### config.mk
export PLATFORM = ihp-sg13g2
export DESIGN_NAME = mshr_controller
export DESIGN_NICKNAME = d
export VERILOG_FILES = /design/src/rtl/mshr_controller_pkg.sv /design/src/rtl/mshr_controller_issue_fifo.sv /design/src/rtl/mshr_controller.sv
export SDC_FILE = /design/constraint.sdc
export NUM_CORES = 1
export LEC_CHECK = 0
export BUFFER_PORTS_ARGS = -buffer_cell sg13g2_buf_2
export CAP_MARGIN = 20
export CORE_UTILIZATION = 50
export CTS_BUF_LIST = sg13g2_buf_8
export CTS_CLUSTER_SIZE = 8
export DETAILED_ROUTE_END_ITERATION = 16
export GPL_ROUTABILITY_DRIVEN = 0
export PLACE_DENSITY = 0.84
export SLEW_MARGIN = 20
export SYNTH_ARGS = -nofsm -noshare
export SYNTH_HDL_FRONTEND = slang
export SYNTH_SLANG_ARGS = --single-unit
### constraint.sdc
create_clock -name clock -period 3.3 [get_ports clock]
set_input_delay 0.33 -clock clock [delete_from_list [all_inputs] [get_ports clock]]
set_output_delay 0.33 -clock clock [all_outputs]
set_load 0.05 [all_outputs]
### src/rtl/mshr_controller_pkg.sv
// Shared types for the data-cache MSHR controller: entry state, memory command
// encoding and the fill broadcast packet seen by the load buffer.
package mshr_controller_pkg;

  // Packet index field is sized for the largest supported MSHR count; narrower
  // configurations zero-extend into it.
  localparam int MSHR_IDX_MAX_W = 8;

  typedef logic [MSHR_IDX_MAX_W-1:0] MSHR_IDX;

  typedef enum logic [1:0] {
    MEM_NONE  = 2'd0,
    MEM_LOAD  = 2'd1,
    MEM_STORE = 2'd2
  } MEM_COMMAND;

  typedef enum logic [1:0] {
    FREE    = 2'd0,
    PENDING = 2'd1,
    WAITING = 2'd2,
    FILL    = 2'd3
  } MSHR_STATE;

  typedef struct packed {
    MSHR_STATE   state;
    logic [28:0] line;
    logic [3:0]  tag;
  } MSHR_ENTRY;

  typedef struct packed {
    logic        valid;
    MSHR_IDX     mshr_idx;
    logic [63:0] data;
  } LOAD_BUFFER_CACHE_PACKET;

  localparam LOAD_BUFFER_CACHE_PACKET NOP_LOAD_BUFFER_CACHE_PACKET = '0;

endpackage

### src/rtl/mshr_controller_issue_fifo.sv
// Circular FIFO of MSHR indices holding allocation order; only the head may
// issue to memory. Depth must be a power of two so the pointers wrap freely.
module mshr_issue_fifo #(
  parameter int DEPTH = 4,
  parameter int IDX_W = 2
) (
  input  logic             clock,
  input  logic             reset,
  input  logic             push_i,
  input  logic [IDX_W-1:0] push_data_i,
  input  logic             pop_i,
  output logic [IDX_W-1:0] head_o,
  output logic             empty_o
);

  localparam int PTR_W = (DEPTH > 1) ? $clog2(DEPTH) : 1;

  logic [IDX_W-1:0] mem_q [DEPTH];
  logic [PTR_W-1:0] wr_ptr_q, wr_ptr_d;
  logic [PTR_W-1:0] rd_ptr_q, rd_ptr_d;
  logic [PTR_W:0]   count_q, count_d;
  logic             do_push, do_pop;

  assign do_pop  = pop_i && (count_q != '0);
  assign do_push = push_i && (count_q != (PTR_W+1)'(DEPTH));

  always_comb begin
    wr_ptr_d = wr_ptr_q;
    rd_ptr_d = rd_ptr_q;
    if (do_push) wr_ptr_d = wr_ptr_q + 1'b1;
    if (do_pop)  rd_ptr_d = rd_ptr_q + 1'b1;
    count_d = count_q + {{PTR_W{1'b0}}, do_push} - {{PTR_W{1'b0}}, do_pop};
  end

  always_ff @(posedge clock) begin
    if (reset) begin
      wr_ptr_q <= '0;
      rd_ptr_q <= '0;
      count_q  <= '0;
    end else begin
      wr_ptr_q <= wr_ptr_d;
      rd_ptr_q <= rd_ptr_d;
      count_q  <= count_d;
    end
  end

  always_ff @(posedge clock) begin
    if (do_push) mem_q[wr_ptr_q] <= push_data_i;
  end

  assign head_o  = mem_q[rd_ptr_q];
  assign empty_o = (count_q == '0);

endmodule

### src/rtl/mshr_controller.sv
// MSHR controller: allocates entries for line misses, issues MEM_LOADs in
// allocation order and broadcasts fills. Define MSHR_MERGE_EN to merge same-line misses.
module mshr_controller
  import mshr_controller_pkg::*;
#(
  parameter int MSHR_SZ    = 4,
  parameter int MSHR_IDX_W = $clog2(MSHR_SZ)
) (
  input  logic                    clock,
  input  logic                    reset,
  input  logic                    miss_req_valid,
  input  logic [31:0]             miss_req_addr,
  output logic                    miss_req_ready,
  output logic [MSHR_IDX_W-1:0]   miss_mshr_idx,
  output logic                    mem_port_req,
  input  logic                    mem_port_gnt,
  output MEM_COMMAND              proc2mem_command,
  output logic [31:0]             proc2mem_addr,
  input  logic [3:0]              mem2proc_transaction_tag,
  input  logic [3:0]              mem2proc_data_tag,
  input  logic [63:0]             mem2proc_data,
  output LOAD_BUFFER_CACHE_PACKET load_buffer_cache_packet,
  output logic [31:0]             fill_addr,
  output logic                    mshr_busy
);

  MSHR_ENTRY               entry_q [MSHR_SZ];
  MSHR_ENTRY               entry_d [MSHR_SZ];
  LOAD_BUFFER_CACHE_PACKET packet_q, packet_d;
  logic [31:0]             fill_addr_q, fill_addr_d;

  logic [28:0]             req_line;
  logic                    addr_offset_unused;
  logic [MSHR_SZ-1:0]      free_vec, merge_vec, fill_vec;
  logic [MSHR_IDX_W-1:0]   alloc_idx, merge_idx, fill_idx, head_idx;
  logic                    free_any, merge_hit, fill_hit;
  logic                    alloc, issue, issue_ok, fifo_empty;

  assign req_line           = miss_req_addr[31:3];
  assign addr_offset_unused = ^miss_req_addr[2:0];

  genvar gi;
  generate
    for (gi = 0; gi < MSHR_SZ; gi++) begin : g_entry
      assign free_vec[gi] = (entry_q[gi].state == FREE);
      assign fill_vec[gi] = (entry_q[gi].state == WAITING) &&
                            (mem2proc_data_tag != 4'd0) &&
                            (entry_q[gi].tag == mem2proc_data_tag);
`ifdef MSHR_MERGE_EN
      // FILL entries are about to be freed, so they never absorb a new miss.
      assign merge_vec[gi] = ((entry_q[gi].state == PENDING) ||
                              (entry_q[gi].state == WAITING)) &&
                             (entry_q[gi].line == req_line);
`else
      assign merge_vec[gi] = 1'b0;
`endif
    end
  endgenerate

  // Lowest-index priority encoders for allocation, merge target and fill match.
  always_comb begin
    alloc_idx = '0;
    merge_idx = '0;
    fill_idx  = '0;
    for (int i = MSHR_SZ - 1; i >= 0; i--) begin
      if (free_vec[i])  alloc_idx = MSHR_IDX_W'(i);
      if (merge_vec[i]) merge_idx = MSHR_IDX_W'(i);
      if (fill_vec[i])  fill_idx  = MSHR_IDX_W'(i);
    end
  end

  assign free_any  = |free_vec;
  assign merge_hit = |merge_vec;
  assign fill_hit  = |fill_vec;

  assign miss_req_ready = miss_req_valid && (free_any || merge_hit);
  assign miss_mshr_idx  = merge_hit ? merge_idx : alloc_idx;
  assign alloc          = miss_req_valid && free_any && !merge_hit;

  mshr_issue_fifo #(
    .DEPTH (MSHR_SZ),
    .IDX_W (MSHR_IDX_W)
  ) u_issue_fifo (
    .clock       (clock),
    .reset       (reset),
    .push_i      (alloc),
    .push_data_i (alloc_idx),
    .pop_i       (issue_ok),
    .head_o      (head_idx),
    .empty_o     (fifo_empty)
  );

  assign mem_port_req     = !fifo_empty;
  assign issue            = mem_port_req && mem_port_gnt;
  assign issue_ok         = issue && (mem2proc_transaction_tag != 4'd0);
  assign proc2mem_command = issue ? MEM_LOAD : MEM_NONE;
  assign proc2mem_addr    = issue ? {entry_q[head_idx].line, 3'b000} : 32'd0;

  always_comb begin
    for (int i = 0; i < MSHR_SZ; i++) begin
      entry_d[i] = entry_q[i];
      case (entry_q[i].state)
        FREE: begin
          if (alloc && (alloc_idx == MSHR_IDX_W'(i))) begin
            entry_d[i].state = PENDING;
            entry_d[i].line  = req_line;
            entry_d[i].tag   = 4'd0;
          end
        end
        PENDING: begin
          if (issue_ok && (head_idx == MSHR_IDX_W'(i))) begin
            entry_d[i].state = WAITING;
            entry_d[i].tag   = mem2proc_transaction_tag;
          end
        end
        WAITING: begin
          if (fill_hit && (fill_idx == MSHR_IDX_W'(i))) entry_d[i].state = FILL;
        end
        FILL: entry_d[i].state = FREE;
      endcase
    end
  end

  always_comb begin
    packet_d    = NOP_LOAD_BUFFER_CACHE_PACKET;
    fill_addr_d = 32'd0;
    if (fill_hit) begin
      packet_d.valid    = 1'b1;
      packet_d.mshr_idx = MSHR_IDX'(fill_idx);
      packet_d.data     = mem2proc_data;
      fill_addr_d       = {entry_q[fill_idx].line, 3'b000};
    end
  end

  always_ff @(posedge clock) begin
    if (reset) begin
      for (int i = 0; i < MSHR_SZ; i++) entry_q[i] <= '0;
      packet_q    <= NOP_LOAD_BUFFER_CACHE_PACKET;
      fill_addr_q <= 32'd0;
    end else begin
      entry_q     <= entry_d;
      packet_q    <= packet_d;
      fill_addr_q <= fill_addr_d;
    end
  end

  assign load_buffer_cache_packet = packet_q;
  assign fill_addr                = fill_addr_q;
  assign mshr_busy                = ~&free_vec;

endmodule
==> results of run 1 <==
## worst paths after layout
check / endpoint
min: load_buffer_cache_packet[35]
min reg2reg: entry_q[2]
max reg2reg: load_buffer_cache_packet[18]
max: proc2mem_addr[24]
## worst max-delay path: cells and delay by family, from the launching register on
family        cells  cell delay [ns]
buf+inv           3             0.75
mux               2             0.64
flops             1             0.20
simple gates      1             0.12
## layout make-up
class | count | area [um^2]
clock buffer | 42 | 991
timing repair buffer | 353 | 3000
tie | 266 | 1930
multi-input combinational | 832 | 8470
inverter | 14 | 76.2
fill | 2151 | 16700
sequential | 253 | 12400
## per-stage QoR
| stage | setup slack (ns) | area, um^2 |
|---|---|---|
| 3_3_place_gp | 0.967 | 25900 |
| 6_report | 0.972 | 26900 |
| 5_1_grt | 0.832 | 26900 |
| 2_1_floorplan | 1.60 | 23900 |
| 3_5_place_dp | 0.929 | 25900 |
| 4_1_cts | 0.940 | 26900 |
## cell families after synthesis
group | after synthesis | share of synthesized area
simple gates | 535 | 0.206
other cells | 2 | 0.000661
flops | 253 | 0.564
buf+inv | 129 | 0.0496
xor+xnor | 21 | 0.0139
mux | 44 | 0.0645
compound gates | 232 | 0.102
## cells in the final DEF (no fill, tap or decap), types with 3 or more instances in the layout
master / n
tielo: 13
or2_1: 6
nor2_1: 26
nor3_1: 8
buf_1: 114
mux2_1: 13
nor2b_1: 38
xor2_1: 12
tiehi: 253
nand3_1: 44
nand2_1: 278
inv_1: 14
and3_2: 26
a21o_1: 29
buf_8: 42
xnor2_1: 9
nand4_1: 6
a221oi_1: 3
nor4_1: 7
buf_2: 239
and2_1: 73
a21oi_1: 167
nand3b_1: 6
dfrbpq_1: 253
mux4_1: 31
nand2b_1: 5
and3_1: 4
o21ai_1: 32
## metal layers
metal,GRT usage,vias up,routed length (um),share of wire
Metal1,-,5125,-,-
Metal3,0.170,291,22700,0.45
Metal5,0,-,14,0.00028
Metal2,0.276,4452,25900,0.51
Metal4,0.00424,2,2140,0.042
## synthesized netlist by cell type, drive strengths merged (10+ instances only)
library cell | number | area, um^2
nor2 | 26 | 189
mux2 | 13 | 236
xor2 | 12 | 174
nand3 | 44 | 399
mux4 | 31 | 1180
dfrbpq | 253 | 12400
and2 | 73 | 662
nor3 | 10 | 105
buf | 115 | 1010
and3 | 30 | 381
a21oi | 168 | 1530
o21ai | 32 | 290
nor2b | 39 | 357
a21o | 29 | 368
inv | 14 | 76.2
nand2 | 278 | 2020
## registers in the layout, summed over array words and instances, names as in the netlist, named ones only
name and flops:
u_issue_fifo.wr_ptr_q 2, u_issue_fifo.count_q 3, u_issue_fifo.rd_ptr_q 2, u_issue_fifo.mem_q 8
load_buffer_cache_packet 67, fill_addr 29, entry_q 140
## power breakdown
group | switching [mW] | internal [mW]
clock network | 0.760 | 0.939
registers | 0.0541 | 4.29
logic | 0.433 | 0.439
==> summary.txt, run 1 <==
Route
  • Initial DRC count: around 670
  • Routed len/inst: a little under 30 um
  • Router iterations before antenna repair: 4
  • ANT nets after route: 0
  • Vias: roughly 9900
  • Detailed Route WL: 50800 um
  • Via density per instance: between 5 and 6
  • Drt drc: 0

Cells and area
  • Synthesis-to-layout area growth: 22.3%
  • Nets: about 1900
  • Share of layout cells above drive strength 1: 0.178
  • Core Util, Final: 0.617
  • Final cell count without fillers: ~1800
  • Diodes inserted: 0

STA
  • Setup Skew: approximately 0.013 ns
  • Fin. Hold Viols: 0
  • Final count of negative-setup-slack endpoints: 0
  • Max-fanout violation count: 0
  • Tmin final: roughly 2.3 ns
  • RSZ-0062 raised after global routing: no
  • Max Fclk: roughly 430 MHz
  • Final TNS setup: 0 ns
  • Fin crit share: 0.705
  • Relative slew slack: 0.749
  • Max-slew violations: 0
  • Slew @ Worst Pin: around 0.63 ns
  • Worst hold slack: a little under 0.2 ns

CTS
  • Setup bufs post-CTS: 0
  • CTS tree: done
  • Hold buffers post-CTS: 0
  • Root Buffer: buf_8
  • Clock slew at reported path FFs: 0.03 ns
  • Htree depth: 3
  • CTS Buf Count: a little over 40
  • Max clock buf depth: 3
  • Post-CTS sizing: 0
  • Clk sinks: around 250
  • Clk Latency, worst-skew pair: 0.28 ns

Worst setup path
  • Startpoint Class: register
  • Worst reg2reg path depth: 10
  • Reg-to-reg slack, setup: ~1.2 ns
  • Critical-path top delay cell: mux4_1
  • Worst setup EP type: output port
  • Crit path largest cell delay: roughly 0.46 ns
  • Required time of the critical path: about 3.0 ns
  • Crit Path Category: reg2out
  • Critical R2R Launch: entry_q[72]
  • Critical path arrival: around 2.0 ns
  • Crit Path Max Fanout: 8
  • Worst-path cell chain: mux4_1 > buf_1 > buf_1 > mux4_1 > nor2b_1 > buf_2

Global routing
  • Largest net degree at the start of global routing: 9
  • Initial antenna violation count: 0
  • First-pass GRT wire length: about 76000 um
  • Vias in the first global route: a little over 10000
  • Total GRT Usage: 0.110
  • Overflow after GRT: 0

Floorplan
  • Die Span Y: between 200 and 250 um
  • Die X: between 200 and 250 um
  • # IOs: 252
  • Tapcells: 0
  • Rows: 55
  • Core area: between 40000 and 50000 um^2
  • Die area: roughly 60000 um^2
  • Initial Util: 0.505

Hold path
  • Hold crit path type: in2reg
  • Min-Delay Path Depth: 2
  • Min-Delay Startpoint: mem2proc_data[35]

Status
  • Outcome: completed

Synth
  • Netlist cell types: 35
  • Post-Syn Area per Cell: roughly 18 um^2
  • YS warnings: 1
  • Mapped cell area: between 20000 and 25000 um^2
  • Register area share after synthesis: 0.564
  • Mapped Cells: 1216
  • FF+latch count, synth: 253
  • Top_reg_cell synth: dfrbpq_1

Power
  • Power per cell area: 258 nW/um^2
  • Final Total Pwr: about 6.9 mW
  • VDD IR-drop max: 3000 uV
  • LEAKAGE: 1180 nW

Placement
  • DP HPWL: 39300 um
  • Port Buffers: approximately 240
  • Placed insts: 1718

Run
  • Max_cap viols: 0
No activity file was read; power rests on OpenSTA's default activity.
==> run 2: changes to the inputs <==
--- a/config.mk
+++ b/config.mk
@@ -5,6 +5,7 @@
 export SDC_FILE = /design/constraint.sdc
 export NUM_CORES = 1
 export LEC_CHECK = 0
+export ABC_AREA = 1
 export BUFFER_PORTS_ARGS = -buffer_cell sg13g2_buf_2
 export CAP_MARGIN = 20
 export CORE_UTILIZATION = 50
==> constraint.sdc (replaced) <==
create_clock -name clock -period 2.3 [get_ports clock]
set_input_delay 0.23 -clock clock [delete_from_list [all_inputs] [get_ports clock]]
set_output_delay 0.23 -clock clock [all_outputs]
set_load 0.05 [all_outputs]
==> run 2 against run 1 <==
Cell area is 0.68% lower; sequential power increased by 50%; clock skew fell by 0.0026 ns; global-route usage is 0.55 points lower; critical path depth grew 5; worst hold slack lost 0.092 ns; wire length shrank 4.4%; total power is 55% higher; register-to-register slack got worse by 0.70 ns; utilization down 0.42 points; via count increased by 4.6%; sequential share of layout area grew 0.31 points; highest routed layer unchanged.
==> summary.txt, run 2 <==
Status
  • Outcome: completed

Worst setup path
  • Required time of the critical path: 2.07 ns (-0.90 ns)
  • Crit path buffers/inverters: 5 (+2)
  • Crit Path Max Fanout: 7 (-1)
  • Crit Path Category: reg2out
  • Crit path largest cell delay: 0.24 ns (-0.22 ns)
  • Delay-heaviest family, CP: buffers and inverters
  • Worst-path cell chain: inv_2 > nand2_1 > nand3_1 > nand2_2 > nand2_2 > inv_1 > buf_2 > buf_1 > a22oi_1 > a21oi_1 > buf_2
  • Critical path arrival: 1.87 ns (-0.13 ns)
  • Critical-path top delay cell: dfrbpq_1
  • Worst setup EP type: output port
  • Startpoint Class: register

STA
  • Max-slew violations: 0 (unchanged)
  • Tmin final: about 2.1 ns
  • Setup Skew: 0.0102 ns (-0.00257 ns)
  • RSZ-0062 raised after global routing: no
  • Fin crit share: 0.914
  • Worst hold slack: 0.105 ns (-0.0923 ns)
  • Max Fclk: 476 MHz
  • Fin. Hold Viols: 0 (unchanged)
  • Final count of negative-setup-slack endpoints: 0 (unchanged)
  • Relative slew slack: 0.766 (+0.0170)
  • Max-fanout violation count: 0 (unchanged)
  • Slew @ Worst Pin: 0.587 ns (-0.0425 ns)
  • Final TNS setup: 0 ns (unchanged)
  • Setup WS post-layout: 0.198 ns (-0.774 ns)

Route
  • Routed len/inst: 26.0 um (-9.8%)
  • Via density per instance: 5.54 (-1.3%)
  • Initial DRC count: 648 (-3.0%)
  • ANT nets after route: 0 (unchanged)
  • Vias: 10300 (+4.6%)
  • Detailed Route WL: 48500 um (-4.4%)
  • Drt drc: 0 (unchanged)
  • Router iterations before antenna repair: 5 (+1)

CTS
  • Clk Latency, worst-skew pair: 0.28 ns (about the same)
  • Clock slew at reported path FFs: 0.03 ns (about the same)
  • CTS Buf Count: 41 (unchanged)
  • Root Buffer: buf_8
  • CTS tree: done
  • Max clock buf depth: 3 (unchanged)
  • Clk sinks: 253 (unchanged)
  • Htree depth: 3 (unchanged)

Floorplan
  • # IOs: 252 (unchanged)
  • Die Span Y: 245 um (about the same)
  • Die X: 245 um (about the same)
  • Die area: 59900 um^2 (about the same)
  • Core area: 43500 um^2 (unchanged)
  • Tapcells: 0 (unchanged)
  • Initial Util: 0.505 (about the same)
  • Rows: 55 (unchanged)

Cells and area
  • FILL cells: 2267 (+5.4%)
  • Largest Register: entry_q
  • Diodes inserted: 0 (unchanged)
  • Final cell count without fillers: 1865 (+6.0%)
  • Max reg flops: 140 (unchanged)
  • Share of layout cells above drive strength 1: 0.208 (+0.0302)
  • Most frequent cells in the layout: dfrbpq_1, tiehi, buf_2, a21oi_1, inv_1
  • Core Util, Final: 0.613 (-0.00417)
  • Synthesis-to-layout area growth: 21.3%
  • Fin area: 26700 um^2 (-0.68%)
  • Nets: 1974 (+5.6%)

Synth
  • Mapped Cells: 1302 (+7.1%)
  • Cell taking the most area after synthesis: dfrbpq_1
  • Count leader, synth: dfrbpq_1
  • Mapped cell area: 22000 um^2 (about the same)
  • Post-Syn Area per Cell: 16.9 um^2 (-6.5%)
  • Top cells by count, synth: dfrbpq_1, a21oi_1, inv_1
  • Synth area leaders: dfrbpq_1, a21oi_1, o21ai_1
  • FF+latch count, synth: 253 (unchanged)
  • Register area share after synthesis: 0.564 (about the same)
  • Netlist cell types: 34 (-2.9%)
  • Yosys top cell area share: 0.564 (about the same)
  • YS warnings: 1 (unchanged)
  • Top_reg_cell synth: dfrbpq_1

Global routing
  • Total GRT Usage: 0.104 (-0.00549)
  • Vias in the first global route: 10400 (+2.2%)
  • Largest net degree at the start of global routing: 9 (unchanged)
  • Overflow after GRT: 0 (unchanged)
  • First-pass GRT wire length: 72600 um (-4.2%)
  • Initial antenna violation count: 0 (unchanged)

Placement
  • Port Buffers: 235 (unchanged)
  • Placed insts: 1823 (+6.1%)
  • Setup WS pre-CTS: 0.372 ns (-0.557 ns)
  • DP HPWL: 37800 um (-3.7%)
  • Area post-placement: 25700 um^2 (-0.73%)

Power
  • LEAKAGE: 1190 nW (+0.77%)
  • Power per cell area: 402 nW/um^2 (+56%)
  • Final Total Pwr: 10.7 mW (+55%)
  • VDD IR-drop max: 6250 uV (+110%)

Hold path
  • Hold crit path type: in2reg

Run
  • Max_cap viols: 0 (unchanged)
run 2: path summary, 6_finish.rpt:
| check | startpoint | endpoint | slack [ns] | depth (start not counted) |
|---|---|---|---|---|
| setup / recovery | register | proc2mem_addr[10] | 0.20 | 11 |
| hold / removal | mem2proc_data[50] | load_buffer_cache_packet[50] | 0.10 | 2 |
| setup reg to reg | entry_q[103] | entry_q[23] | 0.46 | 9 |
| hold reg to reg | u_issue_fifo.mem_q[1][0] | u_issue_fifo.mem_q[1][0] | 0.30 | 2 |
run 2: logic make-up (layout without fill, tap and decap cells):
logic type / count (synthesis) / after routing / share of synthesized area
compound gates: 430 / 430 / 0.184
xor+xnor: 13 / 13 / 0.00858
flops: 253 / 253 / 0.564
simple gates: 337 / 337 / 0.139
other cells: 2 / 266 / 0.000660
mux: 1 / 1 / 0.000825
buf+inv: 266 / 565 / 0.103
run 2: layout make-up:
type                    instances  area, um^2  share of cell area
multi-input cells             781        7320               0.274
tie cells                     266        1930              0.0724
clock buffers                  42         991              0.0371
flip-flops and latches        253       12400               0.465
inverters                     159         896              0.0336
repair buffers                364        3140               0.118
run 2: per-layer routing:
metal	vias to the layer above	wire length, um	GRT usage
Metal1	5378	-	-
Metal2	4618	26000	0.265
Metal3	319	20400	0.158
Metal4	10	1990	0.00438
Metal5	-	73	0
run 2: where the power goes:
part           switching (mW)  internal (mW)
combinational            1.24          0.517
clock                    1.09           1.35
sequential              0.127           6.41
total                    2.46           8.27
run 2: timing repair:
item | 4_1_cts | 5_1_grt
endpoints found under the setup margin | 0 | 8
hold buffers | 0 | 0
gates resized for setup | 0 | 3
setup buffers | 0 | 0
==> run 3: changes to the inputs <==
--- a/config.mk
+++ b/config.mk
@@ -8,6 +8,7 @@
 export ABC_AREA = 1
 export BUFFER_PORTS_ARGS = -buffer_cell sg13g2_buf_2
 export CAP_MARGIN = 20
+export CORE_ASPECT_RATIO = 1.2
 export CORE_UTILIZATION = 50
 export CTS_BUF_LIST = sg13g2_buf_8
 export CTS_CLUSTER_SIZE = 8
==> run 3 against run 2 <==
First-iteration DRC count is 5.1% higher; die area increased by 0.10%; clock power is essentially flat; critical endpoint is now proc2mem_addr[16]; critical path depth fell by 2; total power decreased by 0.31%; sequential power hardly changed; clock-buffer cell count unchanged; largest cell class unchanged.
==> summary.txt, run 3 (synthesized netlist as in run 2, its figures left out) <==
Power
  • Total net switching power: 2.43 mW (-1.1%)
  • Internal cell power: 8.27 mW (about the same)
  • Switch share: 0.227 (-0.00174)
  • Register share of total power: 0.611 (+0.002)
  • LEAKAGE: 1180 nW (-1.2%)
  • Power per cell area: 402 nW/um^2 (-0.16%)
  • Gate power share: 0.162 (-0.002)
  • VDD IR-drop max: 8050 uV (+29%)
  • Clock power share: 0.227 (about the same)

STA
  • Final count of negative-setup-slack endpoints: 0 (unchanged)
  • Max-fanout violation count: 0 (unchanged)
  • Max-slew violations: 0 (unchanged)
  • Max Fclk: 480 MHz (+0.82%)
  • Fin crit share: 0.906 (-0.00747)
  • Setup Skew: 0.0104 ns (+0.000205 ns)
  • Slew @ Worst Pin: 0.422 ns (-0.165 ns)
  • Worst hold slack: 0.105 ns (+0.000463 ns)
  • Tmin final: 2.08 ns (-0.0172 ns)
  • Fin. Hold Viols: 0 (unchanged)
  • Relative slew slack: 0.832 (+0.0659)

Cells and area
  • Synthesis-to-layout area growth: 21.1%
  • Most frequent cells in the layout: dfrbpq_1, tiehi, buf_2, a21oi_1, inv_1
  • Diodes inserted: 0 (unchanged)
  • FILL cells: 2259 (-0.35%)
  • Nets: 1974 (unchanged)
  • Final cell count without fillers: 1865 (unchanged)
  • Max reg flops: 140 (unchanged)
  • Fin area: 26600 um^2 (-0.15%)
  • Share of layout cells above drive strength 1: 0.204 (-0.00429)
  • Largest Register: entry_q

Route
  • Top routing layer in use: Metal5
  • Metal2 WL: 25800 um (-0.83%)
  • Detailed Route WL: 47800 um (-1.4%)
  • Vias: 10300 (-0.34%)
  • Via density per instance: 5.52 (-0.34%)
  • ANT nets after route: 0 (unchanged)
  • Routed len/inst: 25.6 um (-1.4%)
  • Drt drc: 0 (unchanged)
  • Initial DRC count: 681 (+5.1%)
  • Router iterations before antenna repair: 5 (unchanged)
  • DR WL Metal3: 19800 um (-3.2%)
  • WL Metal4: 2120 um (+6.3%)

Floorplan
  • Die X: 226 um (-7.5%)
  • Core area: 43300 um^2 (-0.42%)
  • Rows: 60 (+9.1%)
  • Die Span Y: 265 um (+8.2%)
  • Initial Util: 0.507 (+0.00212)
  • Die area: 59900 um^2 (+0.10%)
  • # IOs: 252 (unchanged)
  • Tapcells: 0 (unchanged)

CTS
  • CTS Buf Count: 41 (unchanged)
  • CTS tree: done
  • Clk Latency, worst-skew pair: 0.28 ns (about the same)
  • Root Buffer: buf_8
  • Max clock buf depth: 3 (unchanged)
  • Clk sinks: 253 (unchanged)
  • Htree depth: 3 (unchanged)
  • Clock slew at reported path FFs: 0.03 ns (about the same)
  • Setup bufs post-CTS: 0 (unchanged)

Placement
  • DP HPWL: 38200 um (+1.1%)
  • Port Buffers: 235 (unchanged)
  • Area post-placement: 25600 um^2 (-0.14%)
  • Placed insts: 1823 (unchanged)

Worst setup path
  • Crit Path Max Fanout: 8 (+1)
  • Worst-path cell chain: a21oi_1 > o21ai_1 > nand2_2 > nor2_2 > buf_2 > buf_2 > a22oi_1 > a21oi_1 > buf_2
  • Critical path arrival: 1.85 ns (-0.02 ns)
  • Crit path buffers/inverters: 3 (-2)
  • Crit path largest cell delay: 0.27 ns (+0.03 ns)
  • Crit Path Category: reg2out
  • Startpoint Class: register
  • Worst setup EP type: output port
  • Delay-heaviest family, CP: buffers and inverters
  • Required time of the critical path: 2.07 ns (about the same)
  • Critical-path top delay cell: nor2_2
  • Most frequent CP cell: buf_2

Global routing
  • Total GRT Usage: 0.104 (-0.000528)
  • Vias in the first global route: 10400 (-0.57%)
  • Overflow after GRT: 0 (unchanged)
  • Initial antenna violation count: 0 (unchanged)
  • Largest net degree at the start of global routing: 9 (unchanged)
  • First-pass GRT wire length: 72500 um (about the same)

Hold path
  • Hold crit path type: in2reg

Run
  • Max_cap viols: 0 (unchanged)

Status
  • Outcome: completed
run 3: cell count changes in the layout (fill, tap and decap cells not counted):
cell	change
buf_4	-2
buf_8	-1
buf_2	-5
buf_1	+8
run 3: cell type report:
type / instances / area, um^2 / share of cell area
clock buffer: 42 / 991 / 0.0372
inverter: 159 / 896 / 0.0337
multi-input combinational: 781 / 7320 / 0.275
sequential: 253 / 12400 / 0.465
tie: 266 / 1930 / 0.0725
timing repair buffer: 364 / 3100 / 0.116
run 3: power by group through the flow:
stage	logic [mW]	clock network [mW]	registers (mW)
floorplan	1.21	0	6.56
global placement	1.67	0	6.58
detailed placement	1.72	0	6.59
CTS	1.72	2.47	6.53
global route	1.92	2.64	6.55
finish	1.74	2.43	6.54
run 3: what timing repair did:
action	4_1_cts	5_1_grt
endpoints found under the setup margin	0	8
resized for setup	0	1
hold buffers	0	0
run 3: final timing paths:
path / cells past startpoint / start / endpoint / slack [ns]
hold / removal: 2 / mem2proc_data[48] / load_buffer_cache_packet[48] / 0.11
hold reg to reg: 2 / u_issue_fifo.mem_q[0][0] / u_issue_fifo.mem_q[0][0] / 0.29
setup reg to reg: 11 / entry_q[104] / fill_addr[30] / 0.53
setup / recovery: 9 / register / proc2mem_addr[16] / 0.22
run 3: metal layers:
| metal | GRT usage | vias up |
|---|---|---|
| Metal1 | - | 5381 |
| Metal2 | 0.271 | 4559 |
| Metal3 | 0.154 | 342 |
| Metal4 | 0.00250 | 8 |
| Metal5 | 0.000406 | - |
run 3: through the flow:
stage / setup slack [ns] / power [mW] / TNS (ns) / utilization
after CTS: 0.149 / 10.7 / 0 / 0.615
after global placement: 0.475 / 8.25 / 0 / 0.592
after floorplan: 0.810 / 7.77 / 0 / -
final: 0.215 / 10.7 / 0 / 0.615
after detailed placement: 0.466 / 8.31 / 0 / 0.592
after global routing: -0.00408 / 11.1 / -0.00408 / 0.615
